### config.mk
export PLATFORM = ihp-sg13g2
export DESIGN_NAME = mm_arbiter_flat
export DESIGN_NICKNAME = d
export VERILOG_FILES = /design/src/rtl/mm_arbiter_if.sv /design/src/rtl/mm_arbiter.sv /design/src/flat_wrapper.sv
export SDC_FILE = /design/constraint.sdc
export NUM_CORES = 1
export LEC_CHECK = 0
export ABC_CLOCK_PERIOD_IN_PS = 900
export BUFFER_PORTS_ARGS = -buffer_cell sg13g2_buf_2
export CORE_AREA = 22 22 85 88
export CTS_BUF_LIST = sg13g2_buf_4 sg13g2_buf_8 sg13g2_buf_16
export DETAILED_ROUTE_END_ITERATION = 12
export DIE_AREA = 0 0 107 110
export PLACE_DENSITY = 0.55
export SLEW_MARGIN = 20
export SYNTH_ARGS = -nofsm -noshare
export SYNTH_HDL_FRONTEND = slang
export SYNTH_SLANG_ARGS = --single-unit
### constraint.sdc
create_clock -name clock -period 0.9 [get_ports clock]
set_input_delay 0.225 -clock clock [delete_from_list [all_inputs] [get_ports clock]]
set_output_delay 0.225 -clock clock [all_outputs]
set_load 0.02 [all_outputs]
### src/rtl/mm_arbiter_if.sv
// Handshake bundle between the requesters, the matmul engine and mm_arbiter.
// master = requester/engine side, slave = the arbiter.
interface mm_arbiter_if #(
    parameter int NUM_REQ = 4,
    parameter int REQ_IDX = 2
);
    logic [NUM_REQ-1:0] req;
    logic [NUM_REQ-1:0] gnt;
    logic [NUM_REQ-1:0] cmpl;
    logic               eng_start;
    logic               eng_done;
    logic [REQ_IDX-1:0] eng_bank;
    logic               busy;

    modport master (
        output req, eng_done,
        input  gnt, cmpl, eng_start, eng_bank, busy
    );

    modport slave (
        input  req, eng_done,
        output gnt, cmpl, eng_start, eng_bank, busy
    );
endinterface

### src/rtl/mm_arbiter.sv
// Round-robin arbiter granting one matmul engine to NUM_REQ requesters, one job at a time.
// Optional macro MM_ARBITER_STATS_EN adds a saturating 16-bit completed-job counter (job_count).
//
// state   | meaning
// S_IDLE  | no job; sample req, pick round-robin winner
// S_START | winner registered; eng_start pulses on leaving this state
// S_CLR   | wait for the previous job's sticky eng_done to drop
// S_RUN   | wait for eng_done of this job
// S_RESP  | cmpl pulse to winner, gnt already cleared, advance pointer
module mm_arbiter #(
    parameter int NUM_REQ = 4,
    parameter int REQ_IDX = 2
) (
    input  logic        clock,
    input  logic        reset,
    mm_arbiter_if.slave bus
`ifdef MM_ARBITER_STATS_EN
    ,
    output logic [15:0] job_count
`endif
);

    typedef enum logic [2:0] {
        S_IDLE  = 3'd0,
        S_START = 3'd1,
        S_CLR   = 3'd2,
        S_RUN   = 3'd3,
        S_RESP  = 3'd4
    } state_t;

    state_t             r_state;
    logic [REQ_IDX-1:0] r_rr_ptr;
    logic [REQ_IDX-1:0] r_eng_bank;
    logic [NUM_REQ-1:0] r_gnt;
    logic [NUM_REQ-1:0] r_cmpl;
    logic               r_eng_start;
    logic               r_busy;

    logic               w_any;
    logic [REQ_IDX-1:0] w_win;

    function automatic logic [REQ_IDX-1:0] f_wrap(input int v);
        return REQ_IDX'(v % NUM_REQ);
    endfunction

    // Scan from the farthest offset down so the nearest requester at/after rr_ptr wins.
    always_comb begin
        w_any = 1'b0;
        w_win = '0;
        for (int i = NUM_REQ - 1; i >= 0; i--) begin
            if (bus.req[f_wrap(int'(r_rr_ptr) + i)]) begin
                w_any = 1'b1;
                w_win = f_wrap(int'(r_rr_ptr) + i);
            end
        end
    end

    always_ff @(posedge clock or posedge reset) begin
        if (reset) begin
            r_state     <= S_IDLE;
            r_rr_ptr    <= '0;
            r_eng_bank  <= '0;
            r_gnt       <= '0;
            r_cmpl      <= '0;
            r_eng_start <= 1'b0;
            r_busy      <= 1'b0;
        end else begin
            r_eng_start <= 1'b0;
            r_cmpl      <= '0;
            case (r_state)
                S_IDLE: begin
                    if (w_any) begin
                        r_state    <= S_START;
                        r_gnt      <= NUM_REQ'(1) << w_win;
                        r_eng_bank <= w_win;
                        r_busy     <= 1'b1;
                    end
                end
                S_START: begin
                    r_eng_start <= 1'b1;
                    r_state     <= S_CLR;
                end
                S_CLR: begin
                    if (!bus.eng_done) begin
                        r_state <= S_RUN;
                    end
                end
                S_RUN: begin
                    if (bus.eng_done) begin
                        r_state <= S_RESP;
                        r_cmpl  <= r_gnt;
                        r_gnt   <= '0;
                    end
                end
                S_RESP: begin
                    r_state  <= S_IDLE;
                    r_busy   <= 1'b0;
                    r_rr_ptr <= f_wrap(int'(r_eng_bank) + 1);
                end
                default: begin
                    r_state <= S_IDLE;
                    r_gnt   <= '0;
                    r_busy  <= 1'b0;
                end
            endcase
        end
    end

    assign bus.gnt       = r_gnt;
    assign bus.cmpl      = r_cmpl;
    assign bus.eng_start = r_eng_start;
    assign bus.eng_bank  = r_eng_bank;
    assign bus.busy      = r_busy;

`ifdef MM_ARBITER_STATS_EN
    logic [15:0] r_job_count;

    // Counts on the same edge that raises cmpl, so the count is visible alongside the pulse.
    always_ff @(posedge clock or posedge reset) begin
        if (reset) begin
            r_job_count <= '0;
        end else if (r_state == S_RUN && bus.eng_done && r_job_count != 16'hFFFF) begin
            r_job_count <= r_job_count + 16'd1;
        end
    end

    assign job_count = r_job_count;
`endif

endmodule
### src/flat_wrapper.sv
// flat-port wrapper written by rule: the top's interface ports become plain ports
module mm_arbiter_flat 
#(
    parameter int NUM_REQ = 4,
    parameter int REQ_IDX = 2
)
  (clock, reset, bus_req, bus_eng_done, bus_gnt, bus_cmpl, bus_eng_start, bus_eng_bank, bus_busy);
  mm_arbiter_if #(.NUM_REQ(NUM_REQ), .REQ_IDX(REQ_IDX)) bus_i ();
  input  logic clock;
  input  logic reset;
  input wire logic [$bits(bus_i.req)-1:0] bus_req;
  input wire logic [$bits(bus_i.eng_done)-1:0] bus_eng_done;
  output wire logic [$bits(bus_i.gnt)-1:0] bus_gnt;
  output wire logic [$bits(bus_i.cmpl)-1:0] bus_cmpl;
  output wire logic [$bits(bus_i.eng_start)-1:0] bus_eng_start;
  output wire logic [$bits(bus_i.eng_bank)-1:0] bus_eng_bank;
  output wire logic [$bits(bus_i.busy)-1:0] bus_busy;
  assign bus_i.req = bus_req;
  assign bus_i.eng_done = bus_eng_done;
  assign bus_gnt = bus_i.gnt;
  assign bus_cmpl = bus_i.cmpl;
  assign bus_eng_start = bus_i.eng_start;
  assign bus_eng_bank = bus_i.eng_bank;
  assign bus_busy = bus_i.busy;
  mm_arbiter #(.NUM_REQ(NUM_REQ), .REQ_IDX(REQ_IDX)) u_core (.clock(clock), .reset(reset), .bus(bus_i));
endmodule
==> results of run 1 <==
sequential cells by signal, summed over array words and instances, names as in the netlist:
| name | cells |
|---|---|
| u_core.r_rr_ptr | 2 |
| u_core.bus.eng_start | 1 |
| u_core.bus.busy | 1 |
| u_core.r_state | 3 |
| u_core.bus.gnt | 4 |
| u_core.bus.cmpl | 4 |
| u_core.bus.eng_bank | 2 |
synth_stat cells, drive strengths merged:
master	instances	area, um^2
inv	5	27.22
dfrbpq	17	832.8
nand2b	3	27.22
nand3b	3	38.10
nand3	5	45.36
xor2	1	14.52
or4	1	14.52
nor3	2	18.14
nor2	6	47.17
buf	1	14.52
and3	2	25.40
a21oi	1	9.072
a221oi	1	14.52
and2	5	45.36
nor2b	2	18.14
nand2	5	36.29
a21o	3	38.10
a22oi	2	21.70
o21ai	9	81.65
final cells by class:
class / instances / area share (%)
Clock buffer: 5 / 3.887
Multi-Input combinational cell: 51 / 26.72
Inverter: 5 / 1.458
Clock inverter: 3 / 0.8746
Timing Repair Buffer: 46 / 22.16
Sequential cell: 17 / 44.90
critical path, stage by stage (launching register included):
cell      delay [ns]
dfrbpq_2        0.21
nor2_1          0.06
a221oi_1        0.19
nand3b_1        0.18
o21ai_1         0.13
report_power, final:
| group | switching, mW | internal [mW] |
|---|---|---|
| Combinational | 0.443 | 0.450 |
| Sequential | 0.129 | 1.40 |
| Clock | 0.181 | 0.214 |
worst min path at each step:
stage                                   from                  to  slack, ns
after floorplan           u_core.r_rr_ptr[0]  u_core.r_rr_ptr[0]       0.28
after global placement     u_core.bus.gnt[2]  u_core.bus.cmpl[2]       0.28
after detailed placement   u_core.bus.gnt[1]  u_core.bus.cmpl[1]       0.28
after CTS                              reset  u_core.bus.cmpl[3]       0.26
after global routing                   reset  u_core.bus.cmpl[3]       0.26
final                                  reset  u_core.bus.cmpl[3]       0.26
metrics by stage:
stage,setup slack (ns),area (um^2)
final,0.002738,1867
after global placement,-0.08511,1675
after detailed placement,-0.1433,1675
after global routing,-0.08264,1867
after CTS,0.0005520,1804
after floorplan,0.04858,1370
cell usage in the layout (no fill, tap or decap), types with 3 or more instances in the layout:
cell type  instances
buf_1             21
o21ai_1            9
a21o_1             3
nand3b_1           3
buf_2             22
and2_1             5
inv_1              8
nor2_1             5
nand2b_1           3
dfrbpq_1          14
dfrbpq_2           3
nand2_1            4
buf_4              6
nand3_1            5
timing repair:
item | in CTS | in global routing
setup buffers | 5 | 5
pin swaps | 4 | 10
endpoints found under the setup margin | 2 | 6
gates resized for setup | 2 | 3
cloned | 0 | 0
routing by layer:
layer | share of wire, % | GRT usage (%) | up-vias
Metal1 | - | - | 373
Metal2 | 52 | 7.802 | 269
Metal3 | 48 | 5.892 | 2
Metal4 | 0.12 | 0 | 0
Metal5 | 0 | 0 | -
cells by family after synthesis:
family | Yosys count
buffers and inverters | 6
AO/OA/AOI/OAI | 16
flip-flops | 17
AND/OR/NAND/NOR | 34
XOR/XNOR | 1
==> flow_summary.json, run 1 <==
{
  "outcome": "finished clean",
  "min_path_type": "in -> async",
  "p_leak_nw": 140.3,
  "skew_ns": 0.003199,
  "synth_mux_area_share_pct": 0,
  "rows": 17,
  "worstPathArrival_ns": 0.95,
  "r2r_setup_slack_ns": 0.003,
  "grt_pass1_wl_mm": 4.053,
  "syn_nets": 81,
  "cts_buffer_depth": 2,
  "worstRegToRegCells": 4,
  "cp-start-kind": "register",
  "crit_path_end_kind": "register",
  "drc": 0,
  "ant_nets": 0,
  "holdBufCountCts": 0,
  "final-setup-viol-count": 0,
  "route.metal4.wl_um": 3,
  "maxCapViolations": 0,
  "die_x_um": 107,
  "syn-cell-area_mm2": 0.001370,
  "die_y_um": 110,
  "final_max_slew_viol_count": 0,
  "p_per_area_mw_per_mm2": 1506,
  "grt_pass1_vias": 660,
  "cts_buffers": 5,
  "antenna_found_initial": 0,
  "max-slew-margin-rel_pct": 92.43,
  "sequential_cell_area_um2": 838.3,
  "tap_cells": 0,
  "synth_comb_area_leader": "simple AND/OR/NAND/NOR gates",
  "min_period_over_period_pct": 99.70,
  "io_pins": 19,
  "hold_viol": 0,
  "die_area_mm2": 0.01177,
  "portBuffers": 18,
  "areaGrowthSynthToFinish_pct": 36.29,
  "fillers": 273,
  "post_drt_via_cell_ratio": 5.071,
  "syn_area_per_cell_um2": 18.51,
  "yosys_warnings": 1,
  "crit_path_end": "u_core.bus.gnt[2]",
  "ir_drop_uv": 8579,
  "core_area_mm2": 0.004041,
  "fin_util_pct": 46.21,
  "fmax_ghz": 1.115,
  "antenna_cells": 0,
  "metal3_length_mm": 1.244,
  "ys_types": 20,
  "dp.cells": 109,
  "holdWs_ns": 0.2619,
  "tightest_slew_ns": 0.1899,
  "drive_gt1_share_pct": 27.56,
  "synth_seq_cells": 17,
  "multi_input_area_um2": 499.0,
  "grt-ovfl-total": 0,
  "layout.nets": 133,
  "grt_max_degree": 9,
  "clk_latency_ns": 0.19,
  "drt_wl_total_mm": 2.602,
  "track_usage_pct": 3.379,
  "synth-seq-area-share_pct": 60.80,
  "hpwl_mm": 2.039,
  "wl_per_cell_um": 20.49,
  "clk_pin_slew_worst_paths_ns": 0.04,
  "reg2reg_to": "u_core.bus.gnt[2]",
  "htree_levels": 2,
  "synthXorXnorAreaFrac_pct": 1.060,
  "cts_tree": "done",
  "gp_congestion": 0.5059,
  "synth_compound_area_share_pct": 12.05,
  "worst-endpoint-required_ns": 0.95,
  "clkSinkCount": 17,
  "drt-metal2-wl_mm": 1.354,
  "r2r-start": "u_core.r_rr_ptr[0]",
  "drt_iter0_drc": 16,
  "initial_utilization_pct": 33.90,
  "syn_inst": 74,
  "drv_fanout": 0,
  "drt-pass1-iter-count": 4,
  "critPathKind": "reg -> reg",
  "synth-simple-area-share_pct": 23.05,
  "final_cell_count_no_fill": 127,
  "fin_setup_tns_ns": 0,
  "num_vias": 644,
  "finalCriticalPeriod_ns": 0.8973,
  "rsz0062_at_grt": "yes",
  "cts-root-buf": "buf_4",
  "total_power_mw": 2.812,
  "critPathLaunch": "u_core.r_rr_ptr[0]",
  "path_max_fanout": 4
}
No activity file was read; power rests on OpenSTA's default activity.
==> run 2, diff against run 1 <==
Settings changed: PLACE_DENSITY 0.55 to 0.68.
==> run 2 against run 1 <==
Effect of this change:
- via count down 0.62%
- clock skew about the same
- combinational power is 4.3% lower
- sequential cell count unchanged
- critical path type unchanged
- highest routed layer unchanged
- core utilization fell by 1.4 points
- first-iteration DRC count rose to 2.9 times the previous value
- non-clock buffer count is 6 lower
==> flow_summary.json, run 2 (synthesis results as in run 1) <==
{
  "final_common_cell": "buf_2",
  "p_int_mw": 2.009,
  "maxCapViolations": 0,
  "areaGrowthSynthToFinish_pct": 32.05,
  "final-setup-viol-count": 0,
  "dp.cells": 108,
  "die_x_um": 107,
  "holdBufCountCts": 0,
  "antenna_found_initial": 0,
  "cts-root-buf": "buf_4",
  "multi_input_area_um2": 502.6,
  "ir_drop_uv": 11860,
  "final_cell_mix": "buf_2, buf_1, dfrbpq_1",
  "rows": 17,
  "cts_buffer_depth": 2,
  "hold_viol": 0,
  "skew_ns": 0.003332,
  "layout_setup_ws_ns": 0.004039,
  "p_sw_share_pct": 26.94,
  "grt-ovfl-total": 0,
  "fmax_ghz": 1.116,
  "die_y_um": 110,
  "final_max_slew_viol_count": 0,
  "portBuffers": 18,
  "grt_max_degree": 9,
  "drt-pass1-iter-count": 4,
  "ant_nets": 0,
  "track_usage_pct": 3.244,
  "critical-path-slowest-cell": "dfrbpq_1",
  "drc": 0,
  "clkSinkCount": 17,
  "rsz0062_at_grt": "yes",
  "hpwl_mm": 2.088,
  "die_area_mm2": 0.01177,
  "crit_path_end_kind": "register",
  "max_stage_delay_ns": 0.18,
  "path_max_fanout": 4,
  "cts_buffers": 5,
  "drt_wl_total_mm": 2.650,
  "combPwrFrac_pct": 31.1,
  "outcome": "finished clean",
  "clk_pin_slew_worst_paths_ns": 0.04,
  "fin_util_pct": 44.77,
  "grt_pass1_wl_mm": 3.859,
  "drv_fanout": 0,
  "num_vias": 640,
  "crit_top_cell": "nand3b_1",
  "antenna_cells": 0,
  "sequential_cell_area_um2": 838.3,
  "cts_tree": "done",
  "wl_per_cell_um": 21.90,
  "p_per_area_mw_per_mm2": 1521,
  "io_pins": 19,
  "pwr-share-clk_pct": 14.0,
  "worstPathArrival_ns": 0.95,
  "core_area_mm2": 0.004041,
  "crit_chain": "nor2_2 -> nand3b_1 -> buf_8 -> nand3b_1 -> o21ai_1",
  "p_leak_nw": 145.7,
  "drt_iter0_drc": 47,
  "worst-endpoint-required_ns": 0.95,
  "fillers": 261,
  "drive_gt1_share_pct": 27.27,
  "total_power_mw": 2.751,
  "switchingPower_mw": 0.7411,
  "cp-start-kind": "register",
  "grt_pass1_vias": 633,
  "dp_slack_ns": -0.1249,
  "tap_cells": 0,
  "gp_congestion": 0.4997,
  "power_frac_seq_pct": 54.9,
  "fin_setup_tns_ns": 0,
  "min_period_over_period_pct": 99.55,
  "critPathKind": "reg -> reg",
  "finalCriticalPeriod_ns": 0.8960,
  "htree_levels": 2,
  "initial_utilization_pct": 33.90,
  "final_cell_count_no_fill": 121,
  "clk_latency_ns": 0.19,
  "min_path_type": "reg -> reg",
  "max-slew-margin-rel_pct": 92.55,
  "layout.nets": 127,
  "post_drt_via_cell_ratio": 5.289,
  "tightest_slew_ns": 0.1868
}
[run 2: power by group through the flow]
| stage | sequential [mW] | combinational [mW] | clock [mW] |
|---|---|---|---|
| finish | 1.51 | 0.855 | 0.386 |
| floorplan | 1.60 | 0.374 | 0 |
| CTS | 1.51 | 0.826 | 0.395 |
| global route | 1.54 | 0.946 | 0.425 |
| global placement | 1.51 | 0.788 | 0 |
| detailed placement | 1.52 | 0.804 | 0 |
[run 2: area by class of cell]
cell class | count | area share, %
inverters | 5 | 1.505
repair buffers | 40 | 19.46
flip-flops and latches | 17 | 46.34
clock inverters | 3 | 0.9027
clock buffers | 5 | 4.012
multi-input cells | 51 | 27.78
[run 2: stage by stage]
step	hold WS (ns)	area, um^2
6_report	0.2852	1809
5_1_grt	0.2972	1809
4_1_cts	0.2857	1774
3_5_place_dp	0.2789	1669
3_3_place_gp	0.2822	1669
2_1_floorplan	0.2789	1370
[run 2: worst max-delay path, delay by kind of cell (launching register included)]
family | cells | cell delay, ns
simple gates | 3 | 0.35
flops | 1 | 0.18
buf+inv | 1 | 0.11
compound gates | 1 | 0.11
[run 2: worst paths after layout]
kind                                   startpoint                     end  slack (ns)  cells past startpoint
worst max-delay path            u_core.r_state[0]       u_core.bus.gnt[2]       0.004                      5
worst min-delay path            u_core.bus.gnt[0]      u_core.bus.cmpl[0]        0.29                      1
worst max register to register  u_core.r_state[0]       u_core.bus.gnt[2]       0.004                      5
worst min register to register  u_core.bus.gnt[0]      u_core.bus.cmpl[0]        0.29                      1
max in group asynchronous                   reset  u_core.bus.eng_bank[1]        0.42                      3
min in group asynchronous                   reset      u_core.bus.cmpl[0]        0.30                      2
[run 2: per-layer routing]
layer / share of wire (%) / vias up / track usage [%] / wire (um)
Metal2: 56 / 269 / 8.333 / 1486
Metal5: 0 / - / 0 / 0
Metal1: - / 363 / - / -
Metal3: 43 / 8 / 5.000 / 1137
Metal4: 0.98 / 0 / 0 / 26
[run 2: timing repair]
action                                  CTS  global route
pin swaps                                 3             3
resized for setup                         1             4
setup buffers                             2             3
endpoints found under the setup margin    2             6
==> run 3, diff against run 2 <==
Settings changed: ABC_CLOCK_PERIOD_IN_PS 900 to unset, RECOVER_POWER set to 50, SETUP_SLACK_MARGIN set to 0.02.
==> run 3 against run 2 <==
Effect of this change:
- sequential share of layout area is 0.093 points lower
- fmax up 0.14%
- final cell count grew 0.83%
- clock power about the same
- global-route usage barely moved
- design area grew 0.20%
- critical path type unchanged
- largest power group unchanged
==> flow_summary.json, run 3 (synthesis results as in run 1) <==
{
  "outcome": "finished clean",
  "antenna_cells": 0,
  "fin_util_pct": 44.86,
  "die_y_um": 110,
  "final_cell_mix": "buf_2, buf_1, dfrbpq_1",
  "cp-start-kind": "register",
  "pwr-share-clk_pct": 14.0,
  "antenna_found_initial": 0,
  "hpwl_mm": 2.088,
  "worstPathArrival_ns": 0.95,
  "final_max_slew_viol_count": 0,
  "crit_chain": "nor2_2 -> nand3b_1 -> buf_8 -> nand3b_1 -> o21ai_1",
  "fmax_ghz": 1.118,
  "num_vias": 660,
  "die_area_mm2": 0.01177,
  "max_stage_delay_ns": 0.19,
  "path_max_fanout": 4,
  "p_sw_share_pct": 26.77,
  "clk_latency_ns": 0.19,
  "gp_congestion": 0.4997,
  "min_period_over_period_pct": 99.41,
  "tap_cells": 0,
  "critPathKind": "reg -> reg",
  "final-setup-viol-count": 0,
  "crit_top_cell": "nand3b_1",
  "track_usage_pct": 3.289,
  "fin_setup_tns_ns": 0,
  "drive_gt1_share_pct": 27.05,
  "cts_buffer_depth": 2,
  "critPathBufInv": 1,
  "dp.cells": 108,
  "worst-endpoint-required_ns": 0.95,
  "critical-path-slowest-cell": "dfrbpq_1",
  "grt_max_degree": 9,
  "clk_pin_slew_worst_paths_ns": 0.04,
  "portBuffers": 18,
  "p_leak_nw": 145.7,
  "grt_pass1_vias": 638,
  "wl_per_cell_um": 21.80,
  "ir_drop_uv": 11010,
  "switchingPower_mw": 0.7400,
  "crit_path_end_kind": "register",
  "drt_wl_total_mm": 2.659,
  "drc": 0,
  "p_int_mw": 2.024,
  "cts-root-buf": "buf_4",
  "final_area_mm2": 0.001813,
  "crit_family": "simple AND/OR/NAND/NOR gates",
  "finalCriticalPeriod_ns": 0.8947,
  "cts_buffers": 5,
  "htree_levels": 2,
  "cts_tree": "done",
  "max-slew-margin-rel_pct": 91.33,
  "grt_pass1_wl_mm": 3.924,
  "post_drt_via_cell_ratio": 5.410,
  "final_common_cell": "buf_2",
  "layout.nets": 128,
  "holdBufCountCts": 0,
  "final_cell_count_no_fill": 122,
  "hold_viol": 0,
  "clkSinkCount": 17,
  "initial_utilization_pct": 33.90,
  "tightest_slew_ns": 0.2173,
  "dpl_cell_area_mm2": 0.001669,
  "drt_iter0_drc": 43,
  "rows": 17,
  "maxCapViolations": 0,
  "io_pins": 19,
  "skew_ns": 0.003616,
  "drt-pass1-iter-count": 4,
  "grt-ovfl-total": 0,
  "power_frac_seq_pct": 54.6,
  "combPwrFrac_pct": 31.4,
  "total_power_mw": 2.764,
  "p_per_area_mw_per_mm2": 1525,
  "rsz0062_at_grt": "yes",
  "fillers": 260,
  "ant_nets": 0,
  "core_area_mm2": 0.004041,
  "die_x_um": 107,
  "min_path_type": "reg -> reg",
  "areaGrowthSynthToFinish_pct": 32.32,
  "drv_fanout": 0
}
==> run 3: changes by cell type in the layout (fill, tap and decap cells not counted), sizes merged <==
cell	change
buf	+1
==> run 3: power by group through the flow <==
stage	registers, mW	clock network (mW)	logic [mW]
after CTS	1.51	0.395	0.834
after detailed placement	1.52	0	0.804
after global placement	1.51	0	0.788
after global routing	1.54	0.425	0.967
after floorplan	1.60	0	0.374
final	1.51	0.387	0.869
==> run 3: area by class of cell <==
class	count	area, um^2	area share (%)
clock buffers	5	72.58	4.004
flip-flops and latches	17	838.3	46.25
clock inverters	3	16.33	0.9009
multi-input cells	51	506.2	27.93
repair buffers	41	352.0	19.42
inverters	5	27.22	1.501
==> run 3: path summary, 6_finish.rpt <==
kind	startpoint	to	slack (ns)	cells past startpoint
worst max-delay path	u_core.r_state[0]	u_core.bus.gnt[2]	0.005	5
worst min-delay path	u_core.bus.gnt[0]	u_core.bus.cmpl[0]	0.29	1
max in group asynchronous	reset	u_core.bus.busy	0.32	3
min in group asynchronous	reset	u_core.bus.cmpl[0]	0.30	2
worst max register to register	u_core.r_state[0]	u_core.bus.gnt[2]	0.005	5
worst min register to register	u_core.bus.gnt[0]	u_core.bus.cmpl[0]	0.29	1
==> run 3: through the flow <==
step,hold slack (ns),worst slack (ns)
3_5_place_dp,0.2789,-0.1249
6_report,0.2854,0.005278
2_1_floorplan,0.2789,0.04858
4_1_cts,0.2857,0.005884
5_1_grt,0.2972,-0.09523
3_3_place_gp,0.2822,-0.08359
==> run 3: timing repair <==
item,4_1_cts,5_1_grt
pin swaps,4,4
endpoints found under the setup margin,3,7
setup buffers,3,3
resized for setup,1,6
cloned,0,0
==> run 3: routing by layer <==
layer / wire length, um / share of wire (%) / GRT usage (%)
Metal3: 1154 / 43 / 5.096
Metal5: 0 / 0 / 0
Metal4: 24 / 0.90 / 0
Metal2: 1479 / 56 / 8.415
